$ cat src/rtl/ahb_pkg.sv
// Shared AHB encodings, master FSM states and the latched command payload.
package ahb_pkg;

    localparam int unsigned AHB_AW = 32;
    localparam int unsigned AHB_DW = 32;

    localparam logic [1:0] HTRANS_IDLE   = 2'b00;
    localparam logic [1:0] HTRANS_BUSY   = 2'b01;
    localparam logic [1:0] HTRANS_NONSEQ = 2'b10;
    localparam logic [1:0] HTRANS_SEQ    = 2'b11;

    localparam logic [1:0] HRESP_OKAY  = 2'b00;
    localparam logic [1:0] HRESP_ERROR = 2'b01;
    localparam logic [1:0] HRESP_RETRY = 2'b10;
    localparam logic [1:0] HRESP_SPLIT = 2'b11;

    typedef enum logic [2:0] {
        MST_IDLE    = 3'd0,
        MST_REQ     = 3'd1,
        MST_ADDR    = 3'd2,
        MST_DATA    = 3'd3,
        MST_BACKOFF = 3'd4
    } mst_state_e;

    typedef struct packed {
        logic              write;
        logic [AHB_AW-1:0] addr;
        logic [AHB_DW-1:0] wdata;
    } mst_cmd_t;

    // RETRY and SPLIT both ask the master to give up the bus and re-arbitrate.
    function automatic logic is_retry(input logic [1:0] resp);
        return (resp == HRESP_RETRY) || (resp == HRESP_SPLIT);
    endfunction

endpackage

$ cat src/rtl/ahb_master_interface_if.sv
// AHB master-side bus signals (arbiter request/grant plus address/data phases).
interface ahb_master_interface_if;
    import ahb_pkg::*;

    logic              hbusreq;
    logic              hgrant;
    logic [AHB_AW-1:0] haddr;
    logic              hwrite;
    logic [1:0]        htrans;
    logic [AHB_DW-1:0] hwdata;
    logic [AHB_DW-1:0] hrdata;
    logic              hready;
    logic [1:0]        hresp;

    modport master (
        output hbusreq, haddr, hwrite, htrans, hwdata,
        input  hgrant, hrdata, hready, hresp
    );

    modport slave (
        input  hbusreq, haddr, hwrite, htrans, hwdata,
        output hgrant, hrdata, hready, hresp
    );

endinterface

$ cat src/rtl/ahb_mst_timeout.sv
// Data-phase wait-state watchdog; only built with AHB_MST_TIMEOUT_EN.
module ahb_mst_timeout #(
    parameter int unsigned TIMEOUT_CYCLES = 16
) (
    input  logic clk,
    input  logic rst_n,
    input  logic count_en,
    output logic expired_c
);

    localparam int unsigned CW = $clog2(TIMEOUT_CYCLES + 1);

    logic [CW-1:0] cnt_q;
    logic [CW-1:0] cnt_d;

    // Count consecutive waiting cycles; any non-waiting cycle clears.
    always_comb begin
        cnt_d = '0;
        if (count_en) begin
            cnt_d = cnt_q + CW'(1);
        end
    end

    // Fires on the TIMEOUT_CYCLES-th consecutive waiting cycle.
    assign expired_c = count_en && (cnt_q == CW'(TIMEOUT_CYCLES - 1));

    // Counter register.
    always_ff @(posedge clk or negedge rst_n) begin
        if (!rst_n) begin
            cnt_q <= '0;
        end else begin
            cnt_q <= cnt_d;
        end
    end

endmodule

$ cat src/rtl/ahb_master_interface.sv
// AHB single-transfer master: local read/write commands to NONSEQ transfers,
// with RETRY/SPLIT re-arbitration. Optional wait-state timeout via the
// AHB_MST_TIMEOUT_EN macro.
module ahb_master_interface
    import ahb_pkg::*;
#(
    parameter int unsigned MAX_RETRY = 4
`ifdef AHB_MST_TIMEOUT_EN
    , parameter int unsigned TIMEOUT_CYCLES = 16
`endif
) (
    input  logic                  hclk,
    input  logic                  hresetn,
    input  logic                  cmd_valid,
    output logic                  cmd_ready,
    input  logic                  cmd_write,
    input  logic [AHB_AW-1:0]     cmd_addr,
    input  logic [AHB_DW-1:0]     cmd_wdata,
    output logic                  resp_valid,
    output logic [AHB_DW-1:0]     resp_rdata,
    output logic                  resp_err,
    ahb_master_interface_if.master bus
);

    localparam int unsigned RCW = $clog2(MAX_RETRY + 1);

    mst_state_e state_q, state_d;
    mst_cmd_t   cmd_q, cmd_d;
    logic [RCW-1:0]    retry_cnt_q, retry_cnt_d;
    logic              hbusreq_q, hbusreq_d;
    logic [1:0]        htrans_q, htrans_d;
    logic [AHB_AW-1:0] haddr_q, haddr_d;
    logic              hwrite_q, hwrite_d;
    logic [AHB_DW-1:0] hwdata_q, hwdata_d;
    logic              resp_valid_q, resp_valid_d;
    logic [AHB_DW-1:0] resp_rdata_q, resp_rdata_d;
    logic              resp_err_q, resp_err_d;
    logic              timeout_c;
    logic              retry_done_c;

`ifdef AHB_MST_TIMEOUT_EN
    logic wait_c;

    // Only the address and data phases can stall on hready.
    assign wait_c = ((state_q == MST_ADDR) || (state_q == MST_DATA)) && !bus.hready;

    ahb_mst_timeout #(
        .TIMEOUT_CYCLES (TIMEOUT_CYCLES)
    ) u_timeout (
        .clk       (hclk),
        .rst_n     (hresetn),
        .count_en  (wait_c),
        .expired_c (timeout_c)
    );
`else
    assign timeout_c = 1'b0;
`endif

    assign retry_done_c = (retry_cnt_q >= RCW'(MAX_RETRY));
    assign cmd_ready    = (state_q == MST_IDLE);

    // State register.
    always_ff @(posedge hclk or negedge hresetn) begin
        if (!hresetn) begin
            state_q <= MST_IDLE;
        end else begin
            state_q <= state_d;
        end
    end

    // Next-state decode.
    always_comb begin
        state_d = state_q;
        case (state_q)
            MST_IDLE: begin
                if (cmd_valid) state_d = MST_REQ;
            end
            MST_REQ: begin
                if (bus.hgrant && bus.hready) state_d = MST_ADDR;
            end
            MST_ADDR: begin
                if (timeout_c)       state_d = MST_IDLE;
                else if (bus.hready) state_d = MST_DATA;
            end
            MST_DATA: begin
                if (bus.hready)                state_d = MST_IDLE;
                else if (is_retry(bus.hresp))  state_d = MST_BACKOFF;
                else if (timeout_c)            state_d = MST_IDLE;
            end
            MST_BACKOFF: begin
                if (bus.hready) state_d = retry_done_c ? MST_IDLE : MST_REQ;
            end
            default: state_d = MST_IDLE;
        endcase
    end

    // Registered bus/response outputs per state.
    always_comb begin
        cmd_d        = cmd_q;
        retry_cnt_d  = retry_cnt_q;
        hbusreq_d    = hbusreq_q;
        htrans_d     = htrans_q;
        haddr_d      = haddr_q;
        hwrite_d     = hwrite_q;
        hwdata_d     = hwdata_q;
        resp_valid_d = 1'b0;
        resp_rdata_d = resp_rdata_q;
        resp_err_d   = resp_err_q;
        case (state_q)
            MST_IDLE: begin
                if (cmd_valid) begin
                    cmd_d.write = cmd_write;
                    cmd_d.addr  = cmd_addr;
                    cmd_d.wdata = cmd_wdata;
                    retry_cnt_d = '0;
                    hbusreq_d   = 1'b1;
                end
            end
            MST_REQ: begin
                if (bus.hgrant && bus.hready) begin
                    haddr_d  = cmd_q.addr;
                    hwrite_d = cmd_q.write;
                    htrans_d = HTRANS_NONSEQ;
                end
            end
            MST_ADDR: begin
                if (timeout_c) begin
                    htrans_d     = HTRANS_IDLE;
                    hbusreq_d    = 1'b0;
                    resp_valid_d = 1'b1;
                    resp_err_d   = 1'b1;
                    resp_rdata_d = '0;
                end else if (bus.hready) begin
                    htrans_d  = HTRANS_IDLE;
                    hbusreq_d = 1'b0;
                    hwdata_d  = cmd_q.wdata;
                end
            end
            MST_DATA: begin
                if (bus.hready) begin
                    // A one-cycle RETRY/SPLIT is malformed and treated as an error.
                    resp_valid_d = 1'b1;
                    if (bus.hresp == HRESP_OKAY) begin
                        resp_err_d   = 1'b0;
                        resp_rdata_d = cmd_q.write ? '0 : bus.hrdata;
                    end else begin
                        resp_err_d   = 1'b1;
                        resp_rdata_d = '0;
                    end
                end else if (is_retry(bus.hresp)) begin
                    retry_cnt_d = retry_cnt_q + RCW'(1);
                end else if (timeout_c) begin
                    resp_valid_d = 1'b1;
                    resp_err_d   = 1'b1;
                    resp_rdata_d = '0;
                end
            end
            MST_BACKOFF: begin
                if (bus.hready) begin
                    if (retry_done_c) begin
                        resp_valid_d = 1'b1;
                        resp_err_d   = 1'b1;
                        resp_rdata_d = '0;
                    end else begin
                        hbusreq_d = 1'b1;
                    end
                end
            end
            default: ;
        endcase
    end

    // Datapath and output registers.
    always_ff @(posedge hclk or negedge hresetn) begin
        if (!hresetn) begin
            cmd_q        <= '0;
            retry_cnt_q  <= '0;
            hbusreq_q    <= 1'b0;
            htrans_q     <= HTRANS_IDLE;
            haddr_q      <= '0;
            hwrite_q     <= 1'b0;
            hwdata_q     <= '0;
            resp_valid_q <= 1'b0;
            resp_rdata_q <= '0;
            resp_err_q   <= 1'b0;
        end else begin
            cmd_q        <= cmd_d;
            retry_cnt_q  <= retry_cnt_d;
            hbusreq_q    <= hbusreq_d;
            htrans_q     <= htrans_d;
            haddr_q      <= haddr_d;
            hwrite_q     <= hwrite_d;
            hwdata_q     <= hwdata_d;
            resp_valid_q <= resp_valid_d;
            resp_rdata_q <= resp_rdata_d;
            resp_err_q   <= resp_err_d;
        end
    end

    assign bus.hbusreq = hbusreq_q;
    assign bus.htrans  = htrans_q;
    assign bus.haddr   = haddr_q;
    assign bus.hwrite  = hwrite_q;
    assign bus.hwdata  = hwdata_q;
    assign resp_valid  = resp_valid_q;
    assign resp_rdata  = resp_rdata_q;
    assign resp_err    = resp_err_q;

endmodule

$ cat src/flat_wrapper.sv
// flat-port wrapper written by rule: the top's interface ports become plain ports
module ahb_master_interface_flat import ahb_pkg::*;
#(
    parameter int unsigned MAX_RETRY = 4

)
  (hclk, hresetn, cmd_valid, cmd_ready, cmd_write, cmd_addr, cmd_wdata, resp_valid, resp_rdata, resp_err, bus_hbusreq, bus_haddr, bus_hwrite, bus_htrans, bus_hwdata, bus_hgrant, bus_hrdata, bus_hready, bus_hresp);
  ahb_master_interface_if bus_i ();
  input  logic hclk;
  input  logic hresetn;
  input  logic cmd_valid;
  output logic cmd_ready;
  input  logic cmd_write;
  input  logic [AHB_AW-1:0] cmd_addr;
  input  logic [AHB_DW-1:0] cmd_wdata;
  output logic resp_valid;
  output logic [AHB_DW-1:0] resp_rdata;
  output logic resp_err;
  output wire logic [$bits(bus_i.hbusreq)-1:0] bus_hbusreq;
  output wire logic [$bits(bus_i.haddr)-1:0] bus_haddr;
  output wire logic [$bits(bus_i.hwrite)-1:0] bus_hwrite;
  output wire logic [$bits(bus_i.htrans)-1:0] bus_htrans;
  output wire logic [$bits(bus_i.hwdata)-1:0] bus_hwdata;
  input wire logic [$bits(bus_i.hgrant)-1:0] bus_hgrant;
  input wire logic [$bits(bus_i.hrdata)-1:0] bus_hrdata;
  input wire logic [$bits(bus_i.hready)-1:0] bus_hready;
  input wire logic [$bits(bus_i.hresp)-1:0] bus_hresp;
  assign bus_hbusreq = bus_i.hbusreq;
  assign bus_haddr = bus_i.haddr;
  assign bus_hwrite = bus_i.hwrite;
  assign bus_htrans = bus_i.htrans;
  assign bus_hwdata = bus_i.hwdata;
  assign bus_i.hgrant = bus_hgrant;
  assign bus_i.hrdata = bus_hrdata;
  assign bus_i.hready = bus_hready;
  assign bus_i.hresp = bus_hresp;
  ahb_master_interface #(.MAX_RETRY(MAX_RETRY)) u_core (.hclk(hclk), .hresetn(hresetn), .cmd_valid(cmd_valid), .cmd_ready(cmd_ready), .cmd_write(cmd_write), .cmd_addr(cmd_addr), .cmd_wdata(cmd_wdata), .resp_valid(resp_valid), .resp_rdata(resp_rdata), .resp_err(resp_err), .bus(bus_i));
endmodule
$ cat config.mk
export PLATFORM = asap7
export DESIGN_NAME = ahb_master_interface_flat
export DESIGN_NICKNAME = d
export VERILOG_FILES = /design/src/rtl/ahb_pkg.sv /design/src/rtl/ahb_master_interface_if.sv /design/src/rtl/ahb_mst_timeout.sv /design/src/rtl/ahb_master_interface.sv /design/src/flat_wrapper.sv
export SDC_FILE = /design/constraint.sdc
export NUM_CORES = 1
export LEC_CHECK = 0
export BUFFER_PORTS_ARGS = -buffer_cell BUFx2_ASAP7_75t_R
export CAP_MARGIN = 20
export CELL_PAD_IN_SITES_DETAIL_PLACEMENT = 1
export CELL_PAD_IN_SITES_GLOBAL_PLACEMENT = 1
export CORE_MARGIN = 1.2
export CORE_UTILIZATION = 45
export CORNER = WC
export CTS_CLUSTER_SIZE = 14
export DETAILED_ROUTE_END_ITERATION = 10
export PLACE_DENSITY_LB_ADDON = 0.1
export SETUP_SLACK_MARGIN = 2.0
export SYNTH_ARGS = -nofsm -noshare
export SYNTH_HDL_FRONTEND = slang
export SYNTH_SLANG_ARGS = --single-unit
$ cat constraint.sdc
# times in ps, capacitances in fF
create_clock -name hclk -period 760 [get_ports hclk]
set_clock_uncertainty 5 [all_clocks]
set_input_delay 38 -clock hclk [delete_from_list [all_inputs] [get_ports hclk]]
set_output_delay 38 -clock hclk [all_outputs]
set_load 1 [all_outputs]
; ---- After elaboration in Yosys (flattened, before gate mapping)
; Index checks and enable logic that the tools add are counted.
[classes]
eq_ne = 16
order_cmp = 1
addsub = 1
reduce_logical = 16
n_mux = 35
[ops]
columns = operator, n
row1 = 32-bit two-way mux, 5
row2 = 32-bit one-hot mux with 2 select lines, 1
row3 = 3-bit two-way mux, 9
row4 = 3-bit one-hot mux with 5 select lines, 1
row5 = 1-bit two-way mux, 12
row6 = 2-bit != test (second input constant), 6
row7 = 5-bit AND reduction, 2
row8 = 4-bit AND reduction, 2
row9 = 3-bit by 2-bit == test with 1-bit output (second input constant), 2
row10 = 2-bit by 1-bit != test with 1-bit output (second input constant), 3
row11 = 3-bit one-hot mux with 2 select lines, 1
row12 = 2-bit AND reduction, 3
row13 = 2-bit nonzero test, 3
row14 = 2-bit == test (second input constant), 2
row15 = 2-bit two-way mux, 2
row16 = 1-bit one-hot mux with 2 select lines, 2
row17 = 2-bit one-hot mux with 2 select lines, 1
row18 = 3-bit by 1-bit adder with 3-bit output (second input constant), 1
row19 = 3-bit by 1-bit == test with 1-bit output (second input constant), 1
row20 = 3-bit == test (second input constant), 1
row21 = 3-bit >= comparator (second input constant), 1
row22 = 3-bit logical NOT, 1
row23 = 3-bit by 2-bit != test with 1-bit output (second input constant), 1
row24 = 1-bit one-hot mux with 3 select lines, 1
row25 = 5 further kinds, 5
[word_totals]
in_bits = 104
out_inout_bits = 103
word_cells = 82
register_bits = 173

; ---- Depth between registers and ports, before layout
; Gate-level depths: netlist (run 1).
[depth]
ltp_word = 5
mapped_depth = 7

; ---- Worst setup path before layout (run 1)
; OpenSTA, ideal clock, no wires.
[synth_timing]
path_type = register to register
from = reg u_core.state_q[1]
to = reg u_core.hwdata_q[10] (netlist: u_core.bus.hwdata[10])
setup_time_ps = 34.0
path_buffers = 3
synth_period_minus_slack_ps = 379.5
path_slack_ps = 380.5
t_arrival_ps = 340.5
path_stages_with_launch = 7
cell_sequence = DFFASRHQNx1 BUFx6f INVx2 AND4x1 BUFx6f BUFx3 OA21x2
[synth_between]
elab_chain_cells = 2
[synth_rtl]
columns = item, line_no
row1 = "start, declared", ahb_master_interface.sv:27  ; mst_state_e state_q, state_d;
row2 = "start signal, assigned", ahb_master_interface.sv:67  ; state_q <= state_d;
row3 = 3-bit by 2-bit == test with 1-bit output, ahb_master_interface.sv:109  ; case (state_q)
row4 = 2-bit AND reduction (no source line), n/a
row5 = "end signal, assigned", ahb_master_interface.sv:193  ; hwdata_q <= hwdata_d;
row6 = "end, declared", ahb_master_interface.sv:34  ; logic [AHB_DW-1:0] hwdata_q, hwdata_d;
; No other way between the ends.
; A chain may end at the register's enable or synchronous reset.

; ---- Worst setup path in the final report (run 1)
[layout_timing]
from = reg u_core.state_q[2]
to = reg u_core.cmd_q[21] (netlist bit)
[layout_between]
elab_chain_cells = 2
[layout_rtl]
columns = item, line_no
row1 = 3-bit logical NOT, ahb_master_interface.sv:109
row2 = 2-bit AND reduction (no source line), n/a
row3 = "end signal, assigned", ahb_master_interface.sv:187  ; cmd_q <= cmd_d;
row4 = "end, declared", ahb_master_interface.sv:28  ; mst_cmd_t cmd_q, cmd_d;
; No other way between the ends.

==> results of run 1 <==
[cells by family (layout without fill, tap and decap cells)]
family | Yosys count | after routing | synth area share, %
AOI/OAI and AO/OA | 179 | 179 | 17.4
DFF | 172 | 172 | 60.0
and+or+nand+nor | 162 | 162 | 13.7
buffers and inverters | 150 | 662 | 8.83
other | 2 | 173 | 0.0805
[cells in the mapped netlist]
master and n:
AO221x1 1, AND3x1 6, AND5x2 1, AO22x2 30, DFFASRHQNx1 172, INVx2 2
OR5x1 1, BUFx6f 9, NAND2x1 71, AO21x1 69, BUFx3 18, NOR2x1 67
AOI21x1 1, INVx1 109, TIEHIx1 1, OA211x2 1, OR4x1 2, OA21x2 69
OAI21x1 4, OR3x1 2, AO22x1 2, TIELOx1 1, AND4x1 5, BUFx12f 5
OA31x2 1, AND3x4 1, AND2x4 3, AND5x1 1, AO32x1 1, BUFx2 7
AND2x2 1, NOR2x2 1
[state kept, by name (all words and copies together), names as in the netlist]
name / cells
u_core.cmd_q: 65
u_core.bus.haddr: 32
u_core.bus.hwdata: 32
u_core.resp_rdata: 32
u_core.retry_cnt_q: 3
u_core.state_q: 3
u_core.bus.hbusreq: 1
u_core.bus.htrans: 1
u_core.bus.hwrite: 1
u_core.resp_err: 1
u_core.resp_valid: 1
[layout by cell type, fill, tap and decap left out, drive strengths merged, types with 4 or more instances in the layout]
cell type / Yosys / layout
NAND2: 71 / 71
AND3: 7 / 7
BUF: 39 / 539
NOR2: 68 / 68
TIEHI: 1 / 172
OA21: 69 / 69
DFFASRHQN: 172 / 172
INV: 111 / 119
AND4: 5 / 5
AO22: 32 / 32
OAI21: 4 / 4
AND2: 4 / 4
AO21: 69 / 69
CKINVDC: 0 / 4
[stage by stage]
| stage | hold WS (ps) | total power [mW] | area [um^2] | setup WS, ps |
|---|---|---|---|---|
| 2_1_floorplan | 4.75 | 0.676 | 116 | 380 |
| 3_3_place_gp | 57.1 | 0.764 | 131 | 217 |
| 3_5_place_dp | 56.6 | 0.769 | 131 | 207 |
| 4_1_cts | -63.7 | 1.00 | 154 | 179 |
| 5_1_grt | 8.26 | 1.07 | 159 | 128 |
| 6_report | 12.1 | 1.04 | 159 | 144 |
[worst max path at each step]
stage	start	to	slack, ps
floorplan	u_core.state_q[1]	u_core.bus.hwdata[10]	380
global placement	u_core.state_q[2]	u_core.cmd_q[37]	217
detailed placement	u_core.state_q[2]	u_core.cmd_q[37]	207
CTS	u_core.state_q[2]	u_core.cmd_q[23]	179
global route	u_core.state_q[2]	u_core.cmd_q[21]	128
finish	u_core.state_q[2]	u_core.cmd_q[21]	144
[power by group through the flow]
| stage | Sequential, mW | Clock, mW | Combinational [mW] |
|---|---|---|---|
| floorplan | 0.406 | 0 | 0.270 |
| finish | 0.416 | 0.177 | 0.445 |
| CTS | 0.413 | 0.177 | 0.412 |
| detailed placement | 0.417 | 0 | 0.352 |
| global route | 0.421 | 0.184 | 0.470 |
| global placement | 0.415 | 0 | 0.349 |
[final cells by class]
| cell class | instances | share of cell area [%] |
|---|---|---|
| tie cells | 173 | 4.76 |
| well taps | 112 | 2.05 |
| flip-flops and latches | 172 | 41.0 |
| multi-input cells | 341 | 21.3 |
| inverters | 111 | 3.07 |
| clock buffers | 20 | 2.42 |
| clock inverters | 12 | 1.29 |
| repair buffers | 519 | 24.1 |
[worst max-delay path: cells and delay by family (launching register included)]
kind | cells | cell delay [ps]
and+or+nand+nor | 3 | 210
AOI/OAI and AO/OA | 1 | 39
buffers and inverters | 2 | 131
DFF | 1 | 165
[routing by layer]
layer  track usage [%]  wire length [um]
M7                   0                 0
M6                   0                 0
M5                3.43               119
M4                3.35               288
M3                23.1              1650
M2                23.0              1030
==> out/metrics.yaml, run 1 <==
timing:
  fin_setup_tns_ps: 0
  hold_viol: 0
  slew_viol_final: 0
  slew_headroom_pct: 12.6
  fmax_mhz: 1620
  tightestPinTransition_ps: 280
  grt_setup_unrepaired: "no"
  fin_crit_ps: 616
  setup_violations: 0
  min_period_over_period_pct: 81.0
route:
  drtPass1Iterations: 4
  routed-via-count: 8987
  first_iter_violations: 189
  postRouteAntennaNets: 0
  routed_via_density: 6.16
  drc: 0
  detail_route.wirelength_mm: 3.09
  wl_per_cell_um: 2.12
clock_network:
  cts_tree: "done"
  cts.sinks: 172
  insertion_delay_ps: 124
  path_clk_slew_ps: 26
  clk_path_buf_depth: 2
  hold_buffers: 232
  cts_root_buf: "BUFx4"
  cts_setup_buffers: 0
  numCtsBuffers: 17
  h-tree-depth: 4
grt:
  grt_max_degree: 81
  grt_pass1_vias: 8526
  groute.usage.overall_pct: 10.8
  grt_remaining_overflow: 0
  grt_pass1_wl_mm: 4.47
power:
  share_comb_of_total_power_pct: 42.9
  p_int_uw: 694
  p_seq_share_pct: 40.1
  total_leakage_power_nw: 1540
  p_sw_uw: 342
  vdd_ir_drop_max_uv: 2530
  switching_share_pct: 33.0
  power.density_nw_per_um2: 6530
  power_frac_clock_pct: 17.0
placement:
  io_buffers: 205
  dp_cells: 1123
  gp_congestion: 0.530
  post-dp-hpwl_mm: 1.59
floorplanning:
  core_area_um2: 234
  dieArea_um2: 322
  io_pins: 207
  fp.dieH_um: 17.9
  initial_core_util_pct: 46.5
  row_count: 56
  die_w_um: 17.9
layout:
  nNetsFinal: 1439
  synthToLayoutAreaGrowth_pct: 46.3
  multi_input_area_um2: 33.8
  diodes: 0
  drive_gt1_share_pct: 49.0
  seq_area_um2: 65.2
  fillers: 1856
  final_cells: 1460
  finish.utilization_pct: 68.1
critical_path:
  worstReg2RegEnd: "u_core.cmd_q[21]"
  rrSetupSlack_ps: 144
  r2r_cells: 6
  crit_type: "flop to flop"
  crit_path_top_delay_cell: "DFFASRHQNx1"
  required_ps: 869
  critPathArrivalTime_ps: 724
  cp_max_fo: 65
  start_kind: "flop"
  timing.rr.start: "u_core.state_q[2]"
  crit_path_max_incr_delay_ps: 165
  path_cells: "AND3x4 > AND2x4 > BUFx6f > NOR2x1 > AO21x1 > BUFx2"
  crit_path_end_kind: "flop"
synthesis:
  yosysSeqAreaShare_pct: 60.0
  synth_cell_type_count: 32
  syn_area_um2: 109
  post_synth.cell_area_avg_um2: 0.163
  netlist_instances: 665
  yosys_register_bits: 172
  synth_area_leaders: "DFFASRHQNx1, OA21x2, NAND2x1, AO21x1, NOR2x1"
  yosys.area.top_type: "DFFASRHQNx1"
  ys_warn_count: 1
  yosysTopAreaCellShare_pct: 60.0
status:
  status: "finished clean"
min_path:
  hold_depth: 6
  hold_class: "input pin to flop"
  hold-path-endpoint: "u_core.cmd_q[53]"
  holdCritStartpoint: "cmd_addr[21]"
flow_run:
  maxCapViolations: 0
Power figures use the tool's default switching activity.
==> run 2: changes to the inputs <==
--- a/config.mk
+++ b/config.mk
@@ -10,7 +10,7 @@
 export CELL_PAD_IN_SITES_DETAIL_PLACEMENT = 1
 export CELL_PAD_IN_SITES_GLOBAL_PLACEMENT = 1
 export CORE_MARGIN = 1.2
-export CORE_UTILIZATION = 45
+export CORE_UTILIZATION = 44
 export CORNER = WC
 export CTS_CLUSTER_SIZE = 14
 export DETAILED_ROUTE_END_ITERATION = 10
==> constraint.sdc (replaced) <==
# times in ps, capacitances in fF
create_clock -name hclk -period 650 [get_ports hclk]
set_clock_uncertainty 5 [all_clocks]
set_input_delay 32.5 -clock hclk [delete_from_list [all_inputs] [get_ports hclk]]
set_output_delay 32.5 -clock hclk [all_outputs]
set_load 1 [all_outputs]
==> run 2 against run 1 <==
  * Setup slack got worse by 61 ps
  * Sequential power is 17% higher
  * Global-route usage decreased by 0.34 points
  * Utilization decreased by 2.2 points
  * Non-clock buffer count is 4 higher
  * Clock power increased by 12%
  * Cell count rose by 0.27%
  * Largest power group unchanged
  * Power is 16% higher
==> out/metrics.yaml, run 2 (synthesis results as in run 1) <==
timing:
  hold_viol: 0
  slew_viol_final: 0
  fin_setup_tns_ps: 0
  tightestPinTransition_ps: 226
  setup_violations: 0
  grt_setup_unrepaired: "no"
  min_period_over_period_pct: 87.2
  slew_headroom_pct: 29.4
  setup_ws_ps: 83.4
  fmax_mhz: 1760
  fin_crit_ps: 567
clock_network:
  cts_setup_buffers: 0
  cts_root_buf: "BUFx4"
  numCtsBuffers: 17
  clk_path_buf_depth: 2
  hold_buffers: 232
  insertion_delay_ps: 124
  path_clk_slew_ps: 28
  cts_tree: "done"
  h-tree-depth: 4
  cts.sinks: 172
min_path:
  hold-path-endpoint: "u_core.resp_rdata[26]"
  holdCritStartpoint: "bus_hrdata[26]"
  hold_depth: 5
  hold_class: "input pin to flop"
layout:
  largest_register_ffs: 65
  multi_input_area_um2: 33.8
  seq_area_um2: 65.2
  final_cells: 1464
  top_register: "u_core.cmd_q"
  finish.utilization_pct: 65.9
  final_common_cell: "BUFx2"
  diodes: 0
  nNetsFinal: 1443
  synthToLayoutAreaGrowth_pct: 46.1
  drive_gt1_share_pct: 49.1
  fin_area_um2: 159
  final_cell_mix: "BUFx2, DFFASRHQNx1, TIEHIx1, INVx1, NAND2x1"
  fillers: 1897
route:
  wl_per_cell_um: 2.16
  wl_m3_mm: 1.67
  first_iter_violations: 165
  routed-via-count: 8998
  detail_route.wirelength_mm: 3.16
  wl_m4_um: 308
  drc: 0
  m2_length_mm: 1.02
  maxUsedRoutingLayer: "M6"
  postRouteAntennaNets: 0
  routed_via_density: 6.15
  drtPass1Iterations: 4
placement:
  placed_area_um2: 131
  dp_cells: 1128
  gp_congestion: 0.527
  post-dp-hpwl_mm: 1.63
  io_buffers: 205
  pre_cts_ws_ps: 143
critical_path:
  cp_max_fo: 19
  crit_path_end_kind: "flop"
  crit_type: "flop to flop"
  path_cells: "NOR2x2 > AND2x4 > AND4x1 > BUFx3 > AO22x1 > BUFx2"
  timing.rr.start: "u_core.state_q[1]"
  worstReg2RegEnd: "u_core.resp_rdata[0]"
  start_kind: "flop"
  cp_top_family: "simple AND/OR/NAND/NOR gates"
  rrSetupSlack_ps: 83
  cp_num_buf_inv: 2
  r2r_cells: 6
  crit_path_top_delay_cell: "DFFASRHQNx1"
  crit_path_max_incr_delay_ps: 160
  critPathArrivalTime_ps: 656
  required_ps: 739
power:
  p_seq_share_pct: 40.3
  power.density_nw_per_um2: 7590
  share_comb_of_total_power_pct: 43.3
  p_int_uw: 806
  switching_share_pct: 33.0
  vdd_ir_drop_max_uv: 2810
  p_sw_uw: 397
  power_frac_clock_pct: 16.4
  total_leakage_power_nw: 1550
floorplanning:
  io_pins: 207
  initial_core_util_pct: 45.1
  die_w_um: 18.1
  fp.dieH_um: 18.1
  core_area_um2: 241
  row_count: 57
  dieArea_um2: 328
grt:
  grt_pass1_vias: 8266
  groute.usage.overall_pct: 10.5
  grt_max_degree: 80
  grt_pass1_wl_mm: 4.37
  grt_remaining_overflow: 0
status:
  status: "finished clean"
flow_run:
  maxCapViolations: 0
[run 2: worst min-delay path, delay by kind of cell]
family                 cells  cell delay (ps)
buffers and inverters      4              104
AOI/OAI and AO/OA          1               28
[run 2: per-layer routing]
layer | GRT usage [%] | vias to the layer above
M7 | 0 | -
M4 | 3.53 | 145
M1 | - | 3276
M6 | 0 | 0
M2 | 22.3 | 4972
M5 | 3.54 | 2
M3 | 22.0 | 603
[run 2: layout make-up]
class,count,area share [%]
Tie cell,173,4.77
Inverter,111,3.08
Timing Repair Buffer,523,24.5
Multi-Input combinational cell,341,21.3
Tap cell,114,2.09
Clock buffer,19,2.30
Sequential cell,172,41.1
Clock inverter,11,0.937
[run 2: power groups by stage]
| stage | clock network [mW] | registers [mW] | logic (mW) |
|---|---|---|---|
| floorplan | 0 | 0.475 | 0.316 |
| global placement | 0 | 0.485 | 0.409 |
| detailed placement | 0 | 0.487 | 0.414 |
| CTS | 0.196 | 0.483 | 0.483 |
| global route | 0.207 | 0.492 | 0.550 |
| finish | 0.198 | 0.486 | 0.521 |
[run 2: how the worst max path moves through the flow]
stage                             to  depth (start not counted)  slack [ps]              start
6_report        u_core.resp_rdata[0]                          6          83  u_core.state_q[1]
5_1_grt         u_core.resp_rdata[0]                          6          76  u_core.state_q[1]
4_1_cts         u_core.resp_rdata[9]                          6         112  u_core.state_q[1]
3_5_place_dp    u_core.resp_rdata[0]                          5         143  u_core.state_q[1]
3_3_place_gp    u_core.resp_rdata[1]                          5         147  u_core.state_q[1]
2_1_floorplan  u_core.bus.hwdata[10]                          6         270  u_core.state_q[1]
[run 2: stage by stage]
stage               hold WS, ps  total power [mW]
finish                     8.81              1.20
global route               2.04              1.25
CTS                       -69.5              1.16
detailed placement         62.3             0.901
global placement           61.9             0.894
floorplan                -0.748             0.790
==> run 3: changes to the inputs <==
--- a/config.mk
+++ b/config.mk
@@ -5,6 +5,7 @@
 export SDC_FILE = /design/constraint.sdc
 export NUM_CORES = 1
 export LEC_CHECK = 0
+export ABC_AREA = 1
 export BUFFER_PORTS_ARGS = -buffer_cell BUFx2_ASAP7_75t_R
 export CAP_MARGIN = 20
 export CELL_PAD_IN_SITES_DETAIL_PLACEMENT = 1
@@ -14,6 +15,7 @@
 export CORNER = WC
 export CTS_CLUSTER_SIZE = 14
 export DETAILED_ROUTE_END_ITERATION = 10
+export GPL_TIMING_DRIVEN = 0
 export PLACE_DENSITY_LB_ADDON = 0.1
 export SETUP_SLACK_MARGIN = 2.0
 export SYNTH_ARGS = -nofsm -noshare
==> run 3 against run 2 <==
  * Synthesized cell count increased by 17%
  * Setup slack improved by 64 ps
  * Maximum frequency is 13% higher
  * Sequential share of layout area is 3.5 points lower
  * Sequential power decreased by 12%
  * First-iteration DRC count increased by 32%
  * Area after synthesis up 11%
==> out/metrics.yaml, run 3 <==
clock_network:
  insertion_delay_ps: 126
  clk_path_buf_depth: 2
  numCtsBuffers: 17
  cts.sinks: 172
  cts_setup_buffers: 0
  h-tree-depth: 4
  hold_buffers: 262
  cts_root_buf: "BUFx4"
  path_clk_slew_ps: 29
  cts_tree: "done"
route:
  drtPass1Iterations: 4
  routed-via-count: 9380
  postRouteAntennaNets: 0
  wl_per_cell_um: 1.93
  first_iter_violations: 218
  routed_via_density: 5.93
  detail_route.wirelength_mm: 3.05
  drc: 0
grt:
  grt_pass1_vias: 9410
  grt_use_m2_pct: 22.5
  busiest_layer: "M2"
  use_m3_pct: 22.3
  groute.usage.overall_pct: 10.3
  grt_max_degree: 72
  grt_remaining_overflow: 0
  grt_pass1_wl_mm: 4.86
  use_m4_pct: 2.96
layout:
  fillers: 2156
  final_common_cell: "BUFx2"
  final_cell_mix: "BUFx2, DFFASRHQNx1, TIEHIx1, NAND2x1, INVx1"
  finish.utilization_pct: 65.0
  final_cells: 1583
  nNetsFinal: 1554
  drive_gt1_share_pct: 48.5
  largest_register_ffs: 65
  diodes: 0
  synthToLayoutAreaGrowth_pct: 44.3
  top_register: "u_core.cmd_q"
  fin_area_um2: 173
placement:
  dp_cells: 1275
  post-dp-hpwl_mm: 1.94
  io_buffers: 204
  placed_area_um2: 147
  gp_congestion: 0.527
status:
  status: "finished clean"
timing:
  slew_viol_final: 0
  grt_setup_unrepaired: "no"
  slew_headroom_pct: 59.9
  hold_viol: 0
  fin_setup_tns_ps: 0
  fin_crit_ps: 503
  tightestPinTransition_ps: 128
  min_period_over_period_pct: 77.3
  fmax_mhz: 1990
  setup_violations: 0
synthesis:
  synth_common_cells: "DFFASRHQNx1, NAND2x1, INVx1"
  post_synth.cell_area_avg_um2: 0.154
  netlist_instances: 778
  yosys_register_bits: 172
  synthArstFlopShare_pct: 100
  yosysSeqAreaShare_pct: 54.3
  yosysTopAreaCellShare_pct: 54.3
  syn_area_um2: 120
  yosys.area.top_type: "DFFASRHQNx1"
  synth_cell_type_count: 29
  ys_warn_count: 1
  synth_area_leaders: "DFFASRHQNx1, NAND2x1, OA21x2, OAI21x1, NAND3x1"
  synth_xor_area_share_pct: 0.134
  synth_ff_type: "DFFASRHQNx1"
  synthAdderAreaFrac_pct: 0
  synth_most_common_cell: "DFFASRHQNx1"
  synth-simple-area-share_pct: 21.4
  synth_compound_area_share_pct: 15.6
  synth_comb_area_leader: "simple AND/OR/NAND/NOR gates"
floorplanning:
  dieArea_um2: 358
  core_area_um2: 267
  die_w_um: 18.9
  initial_core_util_pct: 45.0
  io_pins: 207
  fp.dieH_um: 18.9
  row_count: 60
min_path:
  hold_depth: 7
  hold_class: "input pin to flop"
critical_path:
  crit_type: "flop to flop"
  start_kind: "flop"
  cp_max_fo: 10
  required_ps: 738
  crit_path_end_kind: "flop"
  r2r_cells: 7
  critPathArrivalTime_ps: 591
power:
  total_leakage_power_nw: 1790
  power.density_nw_per_um2: 6670
  vdd_ir_drop_max_uv: 3100
flow_run:
  maxCapViolations: 0
==> run 3: cell count changes in the layout (fill, tap and decap cells not counted), sizes merged, moves of 29 or more <==
cell and delta:
NAND2 +72, OAI21 +44, AO21 -34, NAND3 +34
AO22 -32, NOR2 -32, AND2 +31, OA21 +29
==> run 3: worst paths after layout <==
check,startpoint,to,slack (ps)
setup / recovery,u_core.state_q[0],u_core.cmd_q[42],147
hold / removal,bus_hresp[1],u_core.state_q[0],9
setup reg to reg,u_core.state_q[0],u_core.cmd_q[42],147
hold reg to reg,u_core.bus.htrans[1],u_core.bus.htrans[1],91
max in group asynchronous,hresetn,u_core.cmd_q[47],396
min in group asynchronous,hresetn,u_core.bus.hwdata[4],24
==> run 3: worst max-delay path: stages, from the launching register on <==
cell and delay, ps:
DFFASRHQNx1 142, NAND2x2 63, NOR2x2 34, NAND2x1 42, BUFx6f 48, BUFx2 56, OA21x2 46, BUFx2 28
==> run 3: routing by layer <==
layer / wire, um / share of wire [%] / up-vias
M1: - / - / 3573
M2: 1120 / 37 / 5194
M3: 1590 / 52 / 500
M4: 237 / 7.8 / 113
M5: 103 / 3.4 / 0
M6: 0 / 0 / 0
M7: 0 / 0 / -
==> run 3: logic make-up after synthesis <==
family | Yosys count
AOI/OAI and AO/OA | 182
xor gates and xnor gates | 1
other | 2
DFF | 172
buffers and inverters | 164
and+or+nand+nor | 257
==> run 3: per-stage QoR <==
step / worst slack [ps] / hold WS, ps / total power [mW]
2_1_floorplan: 236 / -0.748 / 0.761
3_3_place_gp: 48.5 / 67.7 / 0.869
3_5_place_dp: 191 / 43.1 / 0.875
4_1_cts: 157 / -37.8 / 1.15
5_1_grt: 137 / 3.27 / 1.20
6_report: 147 / 8.72 / 1.16
==> run 3: where the power goes <==
part,leakage (nW),internal [mW],switching [mW]
sequential,426,0.371,0.0573
combinational,1260,0.274,0.243
clock,102,0.104,0.105
==> run 3: layout make-up <==
type | instances | area [um^2] | share of cell area [%]
Sequential cell | 172 | 65.2 | 37.6
Multi-Input combinational cell | 440 | 44.7 | 25.8
Timing Repair Buffer | 482 | 36.0 | 20.8
Tie cell | 173 | 7.57 | 4.37
Inverter | 117 | 5.18 | 2.99
Buffer | 47 | 4.93 | 2.84
Clock buffer | 19 | 3.72 | 2.15
Tap cell | 120 | 3.50 | 2.02
Clock inverter | 13 | 2.51 | 1.45
